**src/rtl/registered_mux_arbiter.sv**
```systemverilog
// Registered N-channel multiplexer with explicit-select or round-robin grant and a single-entry output register.
// Optional sticky out-of-range selector flag (Sel_Error) enabled by defining MUX_ARB_SEL_ERROR_EN.
module registered_mux_arbiter #(
  parameter int NBits     = 32,
  parameter int NChannels = 4,
  localparam int SelBits  = (NChannels > 1) ? $clog2(NChannels) : 1
) (
  input  logic                         clk,
  input  logic                         reset,
  input  logic                         Mode,
  input  logic [SelBits-1:0]           Selector,
  input  logic [NChannels-1:0]         In_Valid,
  input  logic [NChannels*NBits-1:0]   In_Data,
  output logic [NChannels-1:0]         In_Ready,
  output logic                         Out_Valid,
  input  logic                         Out_Ready,
  output logic [NBits-1:0]             Out_Data,
  output logic [SelBits-1:0]           Out_Channel
`ifdef MUX_ARB_SEL_ERROR_EN
  ,
  output logic                         Sel_Error
`endif
);

  logic               out_valid_q, out_valid_d;
  logic [NBits-1:0]   out_data_q,  out_data_d;
  logic [SelBits-1:0] out_chan_q,  out_chan_d;
  logic [SelBits-1:0] rr_ptr_q,    rr_ptr_d;

  logic               sel_in_range;
  logic               sel_valid;
  logic               rr_found;
  logic [SelBits-1:0] rr_idx;
  logic               grant_valid;
  logic [SelBits-1:0] grant_idx;
  logic [NBits-1:0]   grant_data;
  logic               load;

  // Explicit-select path: an out-of-range selector simply matches no channel.
  always_comb begin
    sel_in_range = (int'(Selector) < NChannels);
    sel_valid    = 1'b0;
    for (int i = 0; i < NChannels; i++) begin
      if (int'(Selector) == i) sel_valid = In_Valid[i];
    end
  end

  // Round-robin search: walk downward so the nearest channel after rr_ptr wins last.
  always_comb begin
    rr_found = 1'b0;
    rr_idx   = '0;
    for (int k = NChannels; k >= 1; k--) begin
      if (In_Valid[(int'(rr_ptr_q) + k) % NChannels]) begin
        rr_found = 1'b1;
        rr_idx   = SelBits'((int'(rr_ptr_q) + k) % NChannels);
      end
    end
  end

  always_comb begin
    grant_valid = Mode ? rr_found : sel_valid;
    grant_idx   = Mode ? rr_idx   : Selector;
    load        = !reset && (!out_valid_q || Out_Ready) && grant_valid;
  end

  always_comb begin
    grant_data = '0;
    In_Ready   = '0;
    for (int i = 0; i < NChannels; i++) begin
      if (int'(grant_idx) == i) begin
        grant_data  = In_Data[i*NBits +: NBits];
        In_Ready[i] = load;
      end
    end
  end

  always_comb begin
    out_valid_d = out_valid_q;
    out_data_d  = out_data_q;
    out_chan_d  = out_chan_q;
    rr_ptr_d    = rr_ptr_q;
    if (load) begin
      out_valid_d = 1'b1;
      out_data_d  = grant_data;
      out_chan_d  = grant_idx;
      if (Mode) rr_ptr_d = grant_idx;
    end else if (Out_Ready) begin
      out_valid_d = 1'b0;
    end
  end

  always_ff @(posedge clk) begin
    if (reset) begin
      out_valid_q <= 1'b0;
      out_data_q  <= '0;
      out_chan_q  <= '0;
      rr_ptr_q    <= SelBits'(NChannels - 1);
    end else begin
      out_valid_q <= out_valid_d;
      out_data_q  <= out_data_d;
      out_chan_q  <= out_chan_d;
      rr_ptr_q    <= rr_ptr_d;
    end
  end

  assign Out_Valid   = out_valid_q;
  assign Out_Data    = out_data_q;
  assign Out_Channel = out_chan_q;

`ifdef MUX_ARB_SEL_ERROR_EN
  logic sel_err_q;

  always_ff @(posedge clk) begin
    if (reset) begin
      sel_err_q <= 1'b0;
    end else if (!Mode && !sel_in_range) begin
      sel_err_q <= 1'b1;
    end
  end

  assign Sel_Error = sel_err_q;
`else
  logic unused_sel_range;
  assign unused_sel_range = sel_in_range;
`endif

endmodule

```
**config.mk**
```make
export PLATFORM = asap7
export DESIGN_NAME = registered_mux_arbiter
export DESIGN_NICKNAME = d
export VERILOG_FILES = /design/src/rtl/registered_mux_arbiter.sv
export SDC_FILE = /design/constraint.sdc
export NUM_CORES = 1
export LEC_CHECK = 0
export ABC_AREA = 1
export ABC_CLOCK_PERIOD_IN_PS = 1070
export BUFFER_PORTS_ARGS = -buffer_cell BUFx2_ASAP7_75t_R
export CORE_MARGIN = 1
export CORE_UTILIZATION = 54
export CORNER = WC
export CTS_CLUSTER_DIAMETER = 50
export CTS_CLUSTER_SIZE = 16
export DETAILED_ROUTE_END_ITERATION = 6
export MAX_ROUTING_LAYER = M5
export PLACE_DENSITY = 0.86
export SYNTH_ARGS = -nofsm -noshare
export SYNTH_HDL_FRONTEND = slang
export SYNTH_SLANG_ARGS = --single-unit
```
**constraint.sdc**
```tcl
# times in ps, capacitances in fF
create_clock -name clk -period 1070 [get_ports clk]
set_input_delay 107 -clock clk [delete_from_list [all_inputs] [get_ports clk]]
set_output_delay 107 -clock clk [all_outputs]
set_load 2 [all_outputs]
```
### Yosys cells after proc, flatten, opt, wreduce, memory -nomap -nowiden

Index checks and enable logic that the tools add are counted.

* register bits: 37
* logic and storage cells: 71

* add/subtract/negate cells: 4
* reduce and logical (&&, ||, !) cells: 13
* equal/unequal tests: 6
* bitwise logic cells: 4
* order comparisons: 4
* multiplexer cells: 36

Operators with widths (count)
* $mux W32: 4
* $mux W1: 23
* $lt A3 B4 Y1 const B: 4
* $mux W2: 5
* $bmux W1 S2: 4
* $eq A2 B2 Y1 const B: 4
* $reduce_or A2 Y1: 4
* $add A2 B1 Y2 const B: 2
* $add A2 B2 Y2 const B: 2
* $and A1 B1 Y1 const A: 4
* $eq A2 B1 Y1 const B: 2
* $logic_not A2 Y1: 2
* $logic_and A1 B1 Y1: 2
* $logic_not A1 Y1: 2
* $reduce_and A2 Y1: 1
* $reduce_bool A2 Y1: 1
* $logic_or A1 B1 Y1: 1

### Longest topological paths before layout

Gate-level depths: netlist of run 1.

* depth in word-level cells: 16
* depth in mapped cells: 15

### Least setup slack after synthesis of run 1

OpenSTA, ideal clock, no wires.

* path kind: register -> output
* start: register rr_ptr_q[0]
* end: output In_Ready[1]
* data arrival time: 439.2 ps
* stages on the path, launching flop included: 11
* path slack: 523.8 ps
* buffers on the path: 3
* cells stage by stage: DFFHQNx1 BUFx6f XOR2x2 OAI21x1 NAND2x2 AO21x1 INVx1 AOI21x1 BUFx6f BUFx8 AND3x1

* cells in the longest elaborated chain, start to end: 11
* elaborated cells between the ends (all ways): 29
* classes of those cells: add/sub (4); eq/ne (1); mux (23); reduce/logical (1)

RTL lines
* start, declared: RTL line 28 `logic [SelBits-1:0] rr_ptr_q, rr_ptr_d;`
* start signal, assigned: RTL line 97 `rr_ptr_q <= SelBits'(NChannels - 1);`
* start signal, assigned: RTL line 102 `rr_ptr_q <= rr_ptr_d;`
* $add A2 B1 Y2: RTL line 53, 55
* $bmux W1 S2: RTL line 53 `if (In_Valid[(int'(rr_ptr_q) + k) % NChannels]) begin`
* $mux W1 (not written as such) (2 in a row): RTL line 53
* $mux W2 or $mux W1 (tied branches) (4 in a row): RTL line 53
* $mux W2 or $mux W1 (tied branches): RTL line 62, 61
* $eq A2 B2 Y1 or $logic_and A1 B1 Y1 (tied branches): RTL line 70, 63
* $mux W1 *: RTL line 70 `if (int'(grant_idx) == i) begin`
* end, declared: RTL line 14 `output logic [NChannels-1:0] In_Ready,`

Mark *: on every way between the ends. The rest lies on a longest branch, timed or not. The select of a mux whose other input is x is not followed.

### Worst setup path after layout of run 1

* start: register rr_ptr_q[0]
* end: output In_Ready[3]

* cells in the longest elaborated chain, start to end: 11
* elaborated cells between the ends (all ways): 29
* classes of those cells: add/sub (4); eq/ne (1); mux (23); reduce/logical (1)

RTL lines (RTL line)
* $add A2 B1 Y2: 53, 55
* $bmux W1 S2: 53
* $mux W1 (not written as such) (2 in a row): 53
* $mux W2 or $mux W1 (tied branches) (4 in a row): 53
* $mux W2 or $mux W1 (tied branches): 62, 61
* $eq A2 B1 Y1 or $logic_and A1 B1 Y1 (tied branches): 70, 63
* $mux W1 *: 70

Marks and branches as above.

==> results of run 1 <==
==> state kept, by name, indices dropped and copies added, names as in the netlist <==
signal	flops
Out_Channel	2
Out_Valid	1
Out_Data	32
rr_ptr_q	2
==> cell type report <==
class / count / area, um2
sequential: 37 / 10.8
fill: 516 / 28.4
tap: 70 / 2.04
inverter: 91 / 4.11
clock buffer: 8 / 0.583
multi-input combinational: 298 / 32.1
timing repair buffer: 183 / 13.3
==> logic make-up (layout without fill, tap and decap cells) <==
kind of cell | Yosys count | after routing | synth area share (%)
XOR/XNOR | 2 | 2 | 0.629
buffers and inverters | 121 | 282 | 16.0
AND/OR/NAND/NOR | 143 | 143 | 27.5
AO/OA/AOI/OAI | 153 | 153 | 34.7
flip-flops | 37 | 37 | 21.1
==> per-layer routing <==
layer | vias to the layer above | routed length [um] | track usage [%]
M5 | 0 | 133 | 6.15
M4 | 126 | 120 | 2.76
M1 | 1772 | - | -
M2 | 2117 | 424 | 23.2
M7 | - | 0 | -
M6 | 0 | 0 | -
M3 | 305 | 561 | 22.2
==> synth_stat cells (all sizes together) (2+ instances only) <==
library cell / n
DFFHQN: 37
AND3: 9
NAND2: 28
NAND3: 17
AO21: 43
OA21: 2
AOI211: 20
AND2: 13
NOR2: 72
OAI21: 13
BUF: 30
AOI21: 74
NOR3: 2
INV: 91
==> report_power, final <==
part / internal [mW] / switching (mW) / total, mW
logic: 0.0240 / 0.0354 / 0.0600
clock network: 0.00584 / 0.0103 / 0.0161
registers: 0.0371 / 0.00230 / 0.0395
total: 0.0669 / 0.0479 / 0.116
==> final timing paths <==
| kind | start | to | slack, ps | cells past startpoint |
|---|---|---|---|---|
| worst max register to register | rr_ptr_q[0] | Out_Data[23] | 314 | 11 |
| worst min register to register | Out_Data[29] | Out_Data[29] | 98 | 2 |
| worst min-delay path | In_Data[89] | Out_Data[25] | 56 | 3 |
| worst max-delay path | rr_ptr_q[0] | In_Ready[3] | 214 | 11 |
==> worst reg2reg max path: stages, from the launching register on <==
cell      delay (ps)
DFFHQNx1         179
NOR2x1            82
NOR2x1            40
NOR2x1            27
AOI21x1           23
NAND2x1           18
AOI21x1           60
INVx8             43
NOR3x1            88
BUFx2             97
AOI211x1          54
AOI21x1           25
==> metrics by stage <==
step,hold WS [ps],utilization [%]
2_1_floorplan,95.0,-
3_3_place_gp,97.2,68.3
3_5_place_dp,98.2,68.3
4_1_cts,54.9,68.9
5_1_grt,49.1,68.9
6_report,56.3,68.9
==> placed cells by master (no fill, tap or decap) <==
master / n
INVx1: 89
BUFx2: 191
NOR3x1: 2
XOR2x2: 1
AND5x1: 1
DFFHQNx1: 37
INVx3: 1
OR3x1: 1
INVx8: 1
AOI211x1: 20
AO21x1: 43
AOI21x1: 74
NAND2x1: 27
AND2x4: 1
NAND3x1: 17
AND2x2: 12
AND3x1: 9
OA211x2: 1
OA21x2: 2
NAND2x2: 1
NOR2x1: 72
XNOR2x2: 1
OAI21x1: 13
==> flow_metrics.py, run 1 <==
metrics = {
    "critical_path": {
        "crit_top_cell": "AOI21x1",
        "cp_cell_sequence": "INVx1 -> NAND2x1 -> AOI21x1 -> NOR2x1 -> OAI21x1 -> AOI21x1 -> NAND2x1 -> AOI21x1 -> BUFx2 -> AND3x1 -> BUFx2",
        "critPathMaxStageDelay_ps": 179,
        "cp_num_buf_inv": 3,
        "cp-start-kind": "register",
        "cp.required_ps": 963,
        "cp_slowest_cell": "DFFHQNx1",
        "cp_max_fo": 27,
        "crit_family": "buffers and inverters",
        "crit_type": "reg -> out",
        "cp-end-kind": "output port",
        "cp.arrival_ps": 749,
    },
    "clock_network": {
        "cts_tree": "done",
        "cts_sinks": 37,
        "cts.path.max_buffers": 2,
        "clock_latency_ps": 78,
        "cts_resized": 0,
        "root_buffer": "BUFx2",
        "holdBufCountCts": 0,
        "h-tree-depth": 2,
        "cts_buffers": 5,
        "cts_setup_buffers": 0,
        "cts.clk_slew.worst_paths_ps": 51,
    },
    "floorplanning": {
        "io_pins": 177,
        "coreArea_um2": 91.3,
        "std_cell_rows": 35,
        "start_util_pct": 55.9,
        "dieWidth_um": 11.7,
        "die_area_um2": 137,
        "die_h_um": 11.7,
    },
    "layout": {
        "drive_gt1_share_pct": 34.4,
        "syn_to_final_growth_pct": 23.4,
        "nNetsFinal": 754,
        "fin_cells": 687,
        "fin_area_um2": 63.0,
        "antenna_cells": 0,
    },
    "timing": {
        "relSlewSlack_pct": 18.5,
        "drv_slew": 0,
        "layout_setup_ws_ps": 214,
        "max_freq_mhz": 1170,
        "fin_skew_ps": 6.99,
        "tightest_slew_ps": 261,
        "fin_crit_sh_pct": 80.0,
        "setup_viol": 0,
        "rsz0062_at_grt": "no",
        "totalNegativeSetupSlack_ps": 0,
        "period_needed_ps": 856,
        "hold_violations": 0,
    },
    "detailed_routing": {
        "vias": 4320,
        "antenna_left": 0,
        "first_pass_iters": 4,
        "totalWireLength_mm": 1.24,
        "viasPerCell": 6.29,
        "routedWlPerCell_um": 1.80,
        "drc": 0,
        "drt_iter0_drc": 49,
    },
    "placement": {
        "port_buffers": 176,
        "dpl_cell_area_um2": 62.4,
        "hpwl_mm": 1.02,
        "place_congestion": 0.604,
        "dp_slack_ps": 312,
        "dp.cells": 679,
    },
    "yosys": {
        "syn_nets": 594,
        "yosysWarnings": 1,
        "synth.area.top_cells": "DFFHQNx1, AOI21x1, NOR2x1, INVx1, AO21x1",
        "synthArstFlopShare_pct": 0,
        "ys_ff_latch": 37,
        "ys_types": 28,
        "netlist.area_leader.share_pct": 21.1,
        "synth_cells": 456,
        "synth_top_cell_by_area": "DFFHQNx1",
        "syn_avg_cell_area_um2": 0.112,
        "synth-main-ff-cell": "DFFHQNx1",
        "synth_area_um2": 51.0,
        "yosysSeqAreaShare_pct": 21.1,
    },
    "global_route": {
        "grt.total_usage_pct": 14.5,
        "grt_max_degree": 37,
        "grt_pass1_wl_mm": 2.00,
        "grt_overflow": 0,
        "grt_pass1_vias": 4421,
    },
    "power_and_ir_drop": {
        "ir_drop_mv": 0.653,
        "finalPower_uw": 116,
        "power.density_nw_per_um2": 1840,
        "leakage_nw": 667,
    },
    "outcome": {
        "run_status": "complete, no violations",
    },
    "job": {
        "cap_violations": 0,
    },
    "min_path": {
        "hold_class": "in -> reg",
    },
}
No activity file was read; power rests on OpenSTA's default activity.
==> inputs of run 2 (changes only) <==
--- a/config.mk
+++ b/config.mk
@@ -6,16 +6,16 @@
 export NUM_CORES = 1
 export LEC_CHECK = 0
 export ABC_AREA = 1
-export ABC_CLOCK_PERIOD_IN_PS = 1070
+export ABC_CLOCK_PERIOD_IN_PS = 690
 export BUFFER_PORTS_ARGS = -buffer_cell BUFx2_ASAP7_75t_R
 export CORE_MARGIN = 1
-export CORE_UTILIZATION = 54
+export CORE_UTILIZATION = 45
 export CORNER = WC
 export CTS_CLUSTER_DIAMETER = 50
 export CTS_CLUSTER_SIZE = 16
 export DETAILED_ROUTE_END_ITERATION = 6
 export MAX_ROUTING_LAYER = M5
-export PLACE_DENSITY = 0.86
+export PLACE_DENSITY = 0.76
 export SYNTH_ARGS = -nofsm -noshare
 export SYNTH_HDL_FRONTEND = slang
 export SYNTH_SLANG_ARGS = --single-unit
==> constraint.sdc (replaced) <==
# times in ps, capacitances in fF
create_clock -name clk -period 690 [get_ports clk]
set_input_delay 69 -clock clk [delete_from_list [all_inputs] [get_ports clk]]
set_output_delay 69 -clock clk [all_outputs]
set_load 2 [all_outputs]
==> run 2 against run 1 <==
Global-route usage shrank 1.9 points. First-iteration DRC count is 59% lower. Sequential cell count did not move. Die area up 16%. Power grew 65%. Count of clock-buffer cells in the layout unchanged. Via count is 2.2% higher. Clock skew is 0.43 ps higher. Clock power grew 100%. Critical path type unchanged. Largest cell class unchanged. Largest power group unchanged. Highest routed layer unchanged.
==> flow_metrics.py, run 2 (synthesized netlist as in run 1, its figures left out) <==
metrics = {
    "timing": {
        "setup_viol": 0,
        "fin_skew_ps": 7.42,
        "layout_setup_ws_ps": 23.2,
        "fin_crit_sh_pct": 96.6,
        "relSlewSlack_pct": 39.0,
        "whs_ps": 16.6,
        "hold_violations": 0,
        "tightest_slew_ps": 195,
        "period_needed_ps": 667,
        "rsz0062_at_grt": "no",
        "max_freq_mhz": 1500,
        "drv_slew": 0,
        "totalNegativeSetupSlack_ps": 0,
    },
    "clock_network": {
        "cts.path.max_buffers": 2,
        "h-tree-depth": 2,
        "clock_latency_ps": 77,
        "cts_tree": "done",
        "root_buffer": "BUFx2",
        "cts.clk_slew.worst_paths_ps": 55,
        "cts_sinks": 37,
        "cts_buffers": 5,
    },
    "placement": {
        "port_buffers": 176,
        "dp.cells": 693,
        "dp_slack_ps": 41.1,
        "place_congestion": 0.599,
        "hpwl_mm": 1.07,
        "dpl_cell_area_um2": 63.4,
    },
    "detailed_routing": {
        "vias": 4417,
        "drc": 0,
        "drt_iter0_drc": 20,
        "antenna_left": 0,
        "first_pass_iters": 3,
        "routedWlPerCell_um": 1.81,
        "totalWireLength_mm": 1.28,
        "viasPerCell": 6.25,
    },
    "critical_path": {
        "setup.worst_path.start": "rr_ptr_q[0]",
        "cp.required_ps": 621,
        "cp.arrival_ps": 598,
        "cp_max_fo": 14,
        "cp-start-kind": "register",
        "worstReg2RegStart": "rr_ptr_q[0]",
        "cp-end-kind": "output port",
        "crit_type": "reg -> out",
    },
    "floorplanning": {
        "die_h_um": 12.6,
        "dieWidth_um": 12.6,
        "start_util_pct": 45.8,
        "std_cell_rows": 39,
        "coreArea_um2": 111,
        "die_area_um2": 160,
        "io_pins": 177,
    },
    "layout": {
        "fin_area_um2": 64.7,
        "layout_commonest_cell": "BUFx2",
        "antenna_cells": 0,
        "syn_to_final_growth_pct": 26.8,
        "largest_reg_flops": 32,
        "final_cell_mix": "BUFx2, INVx1, AOI21x1",
        "nNetsFinal": 766,
        "drive_gt1_share_pct": 35.6,
        "fin_util_pct": 58.0,
        "fin_cells": 707,
    },
    "global_route": {
        "grt.total_usage_pct": 12.6,
        "grt_pass1_vias": 4521,
        "grt_pass1_wl_mm": 2.06,
        "grt_max_degree": 36,
        "grt_overflow": 0,
    },
    "min_path": {
        "hold_path.startpoint": "In_Data[42]",
        "hold_class": "in -> reg",
    },
    "power_and_ir_drop": {
        "finalPower_uw": 190,
        "ir_drop_mv": 1.16,
        "leakage_nw": 698,
        "power.density_nw_per_um2": 2940,
    },
    "outcome": {
        "run_status": "complete, no violations",
    },
    "job": {
        "cap_violations": 0,
    },
}
[run 2: changes by cell type in the layout (fill, tap and decap cells not counted), sizes merged]
cell  previous run  this run
BUF            191       203
[run 2: routing by layer]
layer	part of all wire (%)	vias up	track usage [%]	wire length, um
M7	0	-	-	0
M6	0	0	-	0
M5	8.1	0	4.87	104
M4	8.9	101	2.48	114
M3	46	294	19.3	589
M2	37	2226	20.7	475
M1	-	1796	-	-
[run 2: path summary, 6_finish.rpt]
path	cells after the start	endpoint	slack, ps
max	10	In_Ready[3]	23
min	3	Out_Data[10]	17
max reg2reg	13	Out_Data[30]	46
min reg2reg	2	Out_Data[15]	98
[run 2: critical path, stage by stage, from the launching register on]
cell,delay (ps)
DFFHQNx1,106
BUFx3,59
AND2x2,51
NOR2x1,28
NOR2x1,24
AOI21x1,22
NAND2x1,17
AOI21x1,58
BUFx4f,66
AND3x1,44
BUFx2,33
[run 2: what timing repair did]
item | CTS | global route
pin swaps | 1 | 2
gates resized for setup | 1 | 1
setup buffers | 2 | 4
hold buffers | 0 | 0
endpoints found under the setup margin | 2 | 3
cloned | 0 | 0
[run 2: layout make-up]
type | count | area (um2)
Sequential cell | 37 | 10.8
Clock buffer | 8 | 0.846
Timing Repair Buffer | 195 | 14.6
Fill cell | 622 | 46.8
Multi-Input combinational cell | 298 | 32.1
Inverter | 91 | 4.11
Tap cell | 78 | 2.27
[run 2: power by group]
| group | switching [mW] | total, mW | internal, mW |
|---|---|---|---|
| logic | 0.0566 | 0.0966 | 0.0394 |
| clock network | 0.0164 | 0.0328 | 0.0164 |
| registers | 0.00310 | 0.0607 | 0.0575 |
==> inputs of run 3 (changes only) <==
--- a/config.mk
+++ b/config.mk
@@ -16,6 +16,7 @@
 export DETAILED_ROUTE_END_ITERATION = 6
 export MAX_ROUTING_LAYER = M5
 export PLACE_DENSITY = 0.76
+export SETUP_SLACK_MARGIN = 40.0
 export SYNTH_ARGS = -nofsm -noshare
 export SYNTH_HDL_FRONTEND = slang
 export SYNTH_SLANG_ARGS = --single-unit
==> run 3 against run 2 <==
Hold slack improved by 0.10 ps. Wire length rose by 0.86%. Register-to-register slack improved by 38 ps. Die area stayed put. Design area grew 1.2%. Setup slack gained 56 ps. Clock skew hardly changed. Critical path type unchanged.
==> flow_metrics.py, run 3 (synthesized netlist as in run 1, its figures left out) <==
metrics = {
    "floorplanning": {
        "dieWidth_um": 12.6,
        "start_util_pct": 45.8,
        "io_pins": 177,
        "die_area_um2": 160,
        "std_cell_rows": 39,
        "die_h_um": 12.6,
        "coreArea_um2": 111,
    },
    "detailed_routing": {
        "routedWlPerCell_um": 1.81,
        "totalWireLength_mm": 1.29,
        "drc": 0,
        "vias": 4435,
        "first_pass_iters": 3,
        "antenna_left": 0,
        "viasPerCell": 6.20,
        "drt_iter0_drc": 17,
    },
    "critical_path": {
        "cp.required_ps": 621,
        "cp.arrival_ps": 542,
        "setup.worst_path.start": "rr_ptr_q[0]",
        "cp-end-kind": "output port",
        "crit_type": "reg -> out",
        "cp-start-kind": "register",
        "cp_max_fo": 13,
        "worstReg2RegStart": "rr_ptr_q[0]",
    },
    "global_route": {
        "grt_pass1_vias": 4531,
        "grt_overflow": 0,
        "grt_max_degree": 36,
        "grt.total_usage_pct": 12.6,
        "grt_pass1_wl_mm": 2.07,
        "top_usage_layer": "M2",
        "grt_util_m3_pct": 19.3,
        "grt_use_m2_pct": 20.8,
        "m4_usage_pct": 2.53,
    },
    "timing": {
        "rsz0062_at_grt": "no",
        "drv_slew": 0,
        "layout_setup_ws_ps": 78.8,
        "fin_skew_ps": 7.45,
        "tightest_slew_ps": 194,
        "relSlewSlack_pct": 39.5,
        "max_freq_mhz": 1640,
        "period_needed_ps": 611,
        "setup_viol": 0,
        "totalNegativeSetupSlack_ps": 0,
        "fin_crit_sh_pct": 88.6,
        "hold_violations": 0,
    },
    "placement": {
        "port_buffers": 176,
        "place_congestion": 0.599,
        "dp_slack_ps": 41.1,
        "dpl_cell_area_um2": 63.4,
        "hpwl_mm": 1.07,
    },
    "min_path": {
        "hold_path.startpoint": "In_Data[42]",
        "hold_class": "in -> reg",
    },
    "layout": {
        "syn_to_final_growth_pct": 28.3,
        "final_cell_mix": "BUFx2, INVx1, AOI21x1",
        "nNetsFinal": 774,
        "drive_gt1_share_pct": 36.6,
        "layout_commonest_cell": "BUFx2",
        "fin_util_pct": 58.7,
        "fillers": 628,
        "fin_area_um2": 65.4,
        "antenna_cells": 0,
        "largest_reg_flops": 32,
    },
    "clock_network": {
        "clock_latency_ps": 77,
        "h-tree-depth": 2,
        "holdBufCountCts": 0,
        "root_buffer": "BUFx2",
        "cts.path.max_buffers": 2,
        "cts_sinks": 37,
        "cts_buffers": 5,
        "cts_tree": "done",
        "cts.clk_slew.worst_paths_ps": 55,
    },
    "job": {
        "cap_violations": 0,
    },
    "outcome": {
        "run_status": "complete, no violations",
    },
    "power_and_ir_drop": {
        "ir_drop_mv": 1.09,
        "leakage_nw": 712,
        "power.density_nw_per_um2": 2940,
    },
}
## run 3: area by class of cell
cell class	count	area, um2	area share, %
clock buffer	8	0.846	1.29
sequential	37	10.8	16.5
tap	78	2.27	3.48
timing repair buffer	203	15.3	23.4
multi-input combinational	298	32.1	49.0
inverter	91	4.11	6.28
## run 3: critical path: stages, from the launching register on
cell	delay (ps)
DFFHQNx1	95
BUFx6f	45
XOR2x2	64
OAI21x1	32
AO21x1	43
NAND2x1	19
AOI21x1	32
BUFx6f	39
INVx8	14
OAI21x1	20
NOR2x1	18
BUFx2	40
## run 3: timing repair
| item | CTS | global route |
|---|---|---|
| cloned | 0 | 0 |
| setup buffers | 4 | 10 |
| resized for setup | 2 | 5 |
| pin swaps | 2 | 2 |
| setup endpoints to repair | 7 | 30 |
## run 3: per-stage QoR
stage	hold slack, ps	instances	total power, mW
6_report	16.7	715	0.192
5_1_grt	10.6	715	0.200
4_1_cts	14.6	705	0.191
3_5_place_dp	98.0	693	0.158
3_3_place_gp	97.0	693	0.157
2_1_floorplan	81.6	456	0.139
## run 3: path summary, 6_finish.rpt
check | to | slack [ps] | cells after the start
max | In_Ready[0] | 79 | 11
min | Out_Data[10] | 17 | 3
max reg2reg | Out_Data[17] | 84 | 14
min reg2reg | Out_Data[15] | 98 | 2
## run 3: where the power goes
part	leakage, nW	switching [mW]	internal (mW)
combinational	593	0.0572	0.0412
sequential	105	0.00305	0.0575
clock	14.1	0.0163	0.0164
## run 3: routing by layer
layer / vias up / wire (um)
M7: - / 0
M6: 0 / 0
M5: 0 / 103
M4: 99 / 120
M3: 310 / 590
M2: 2214 / 480
M1: 1812 / -
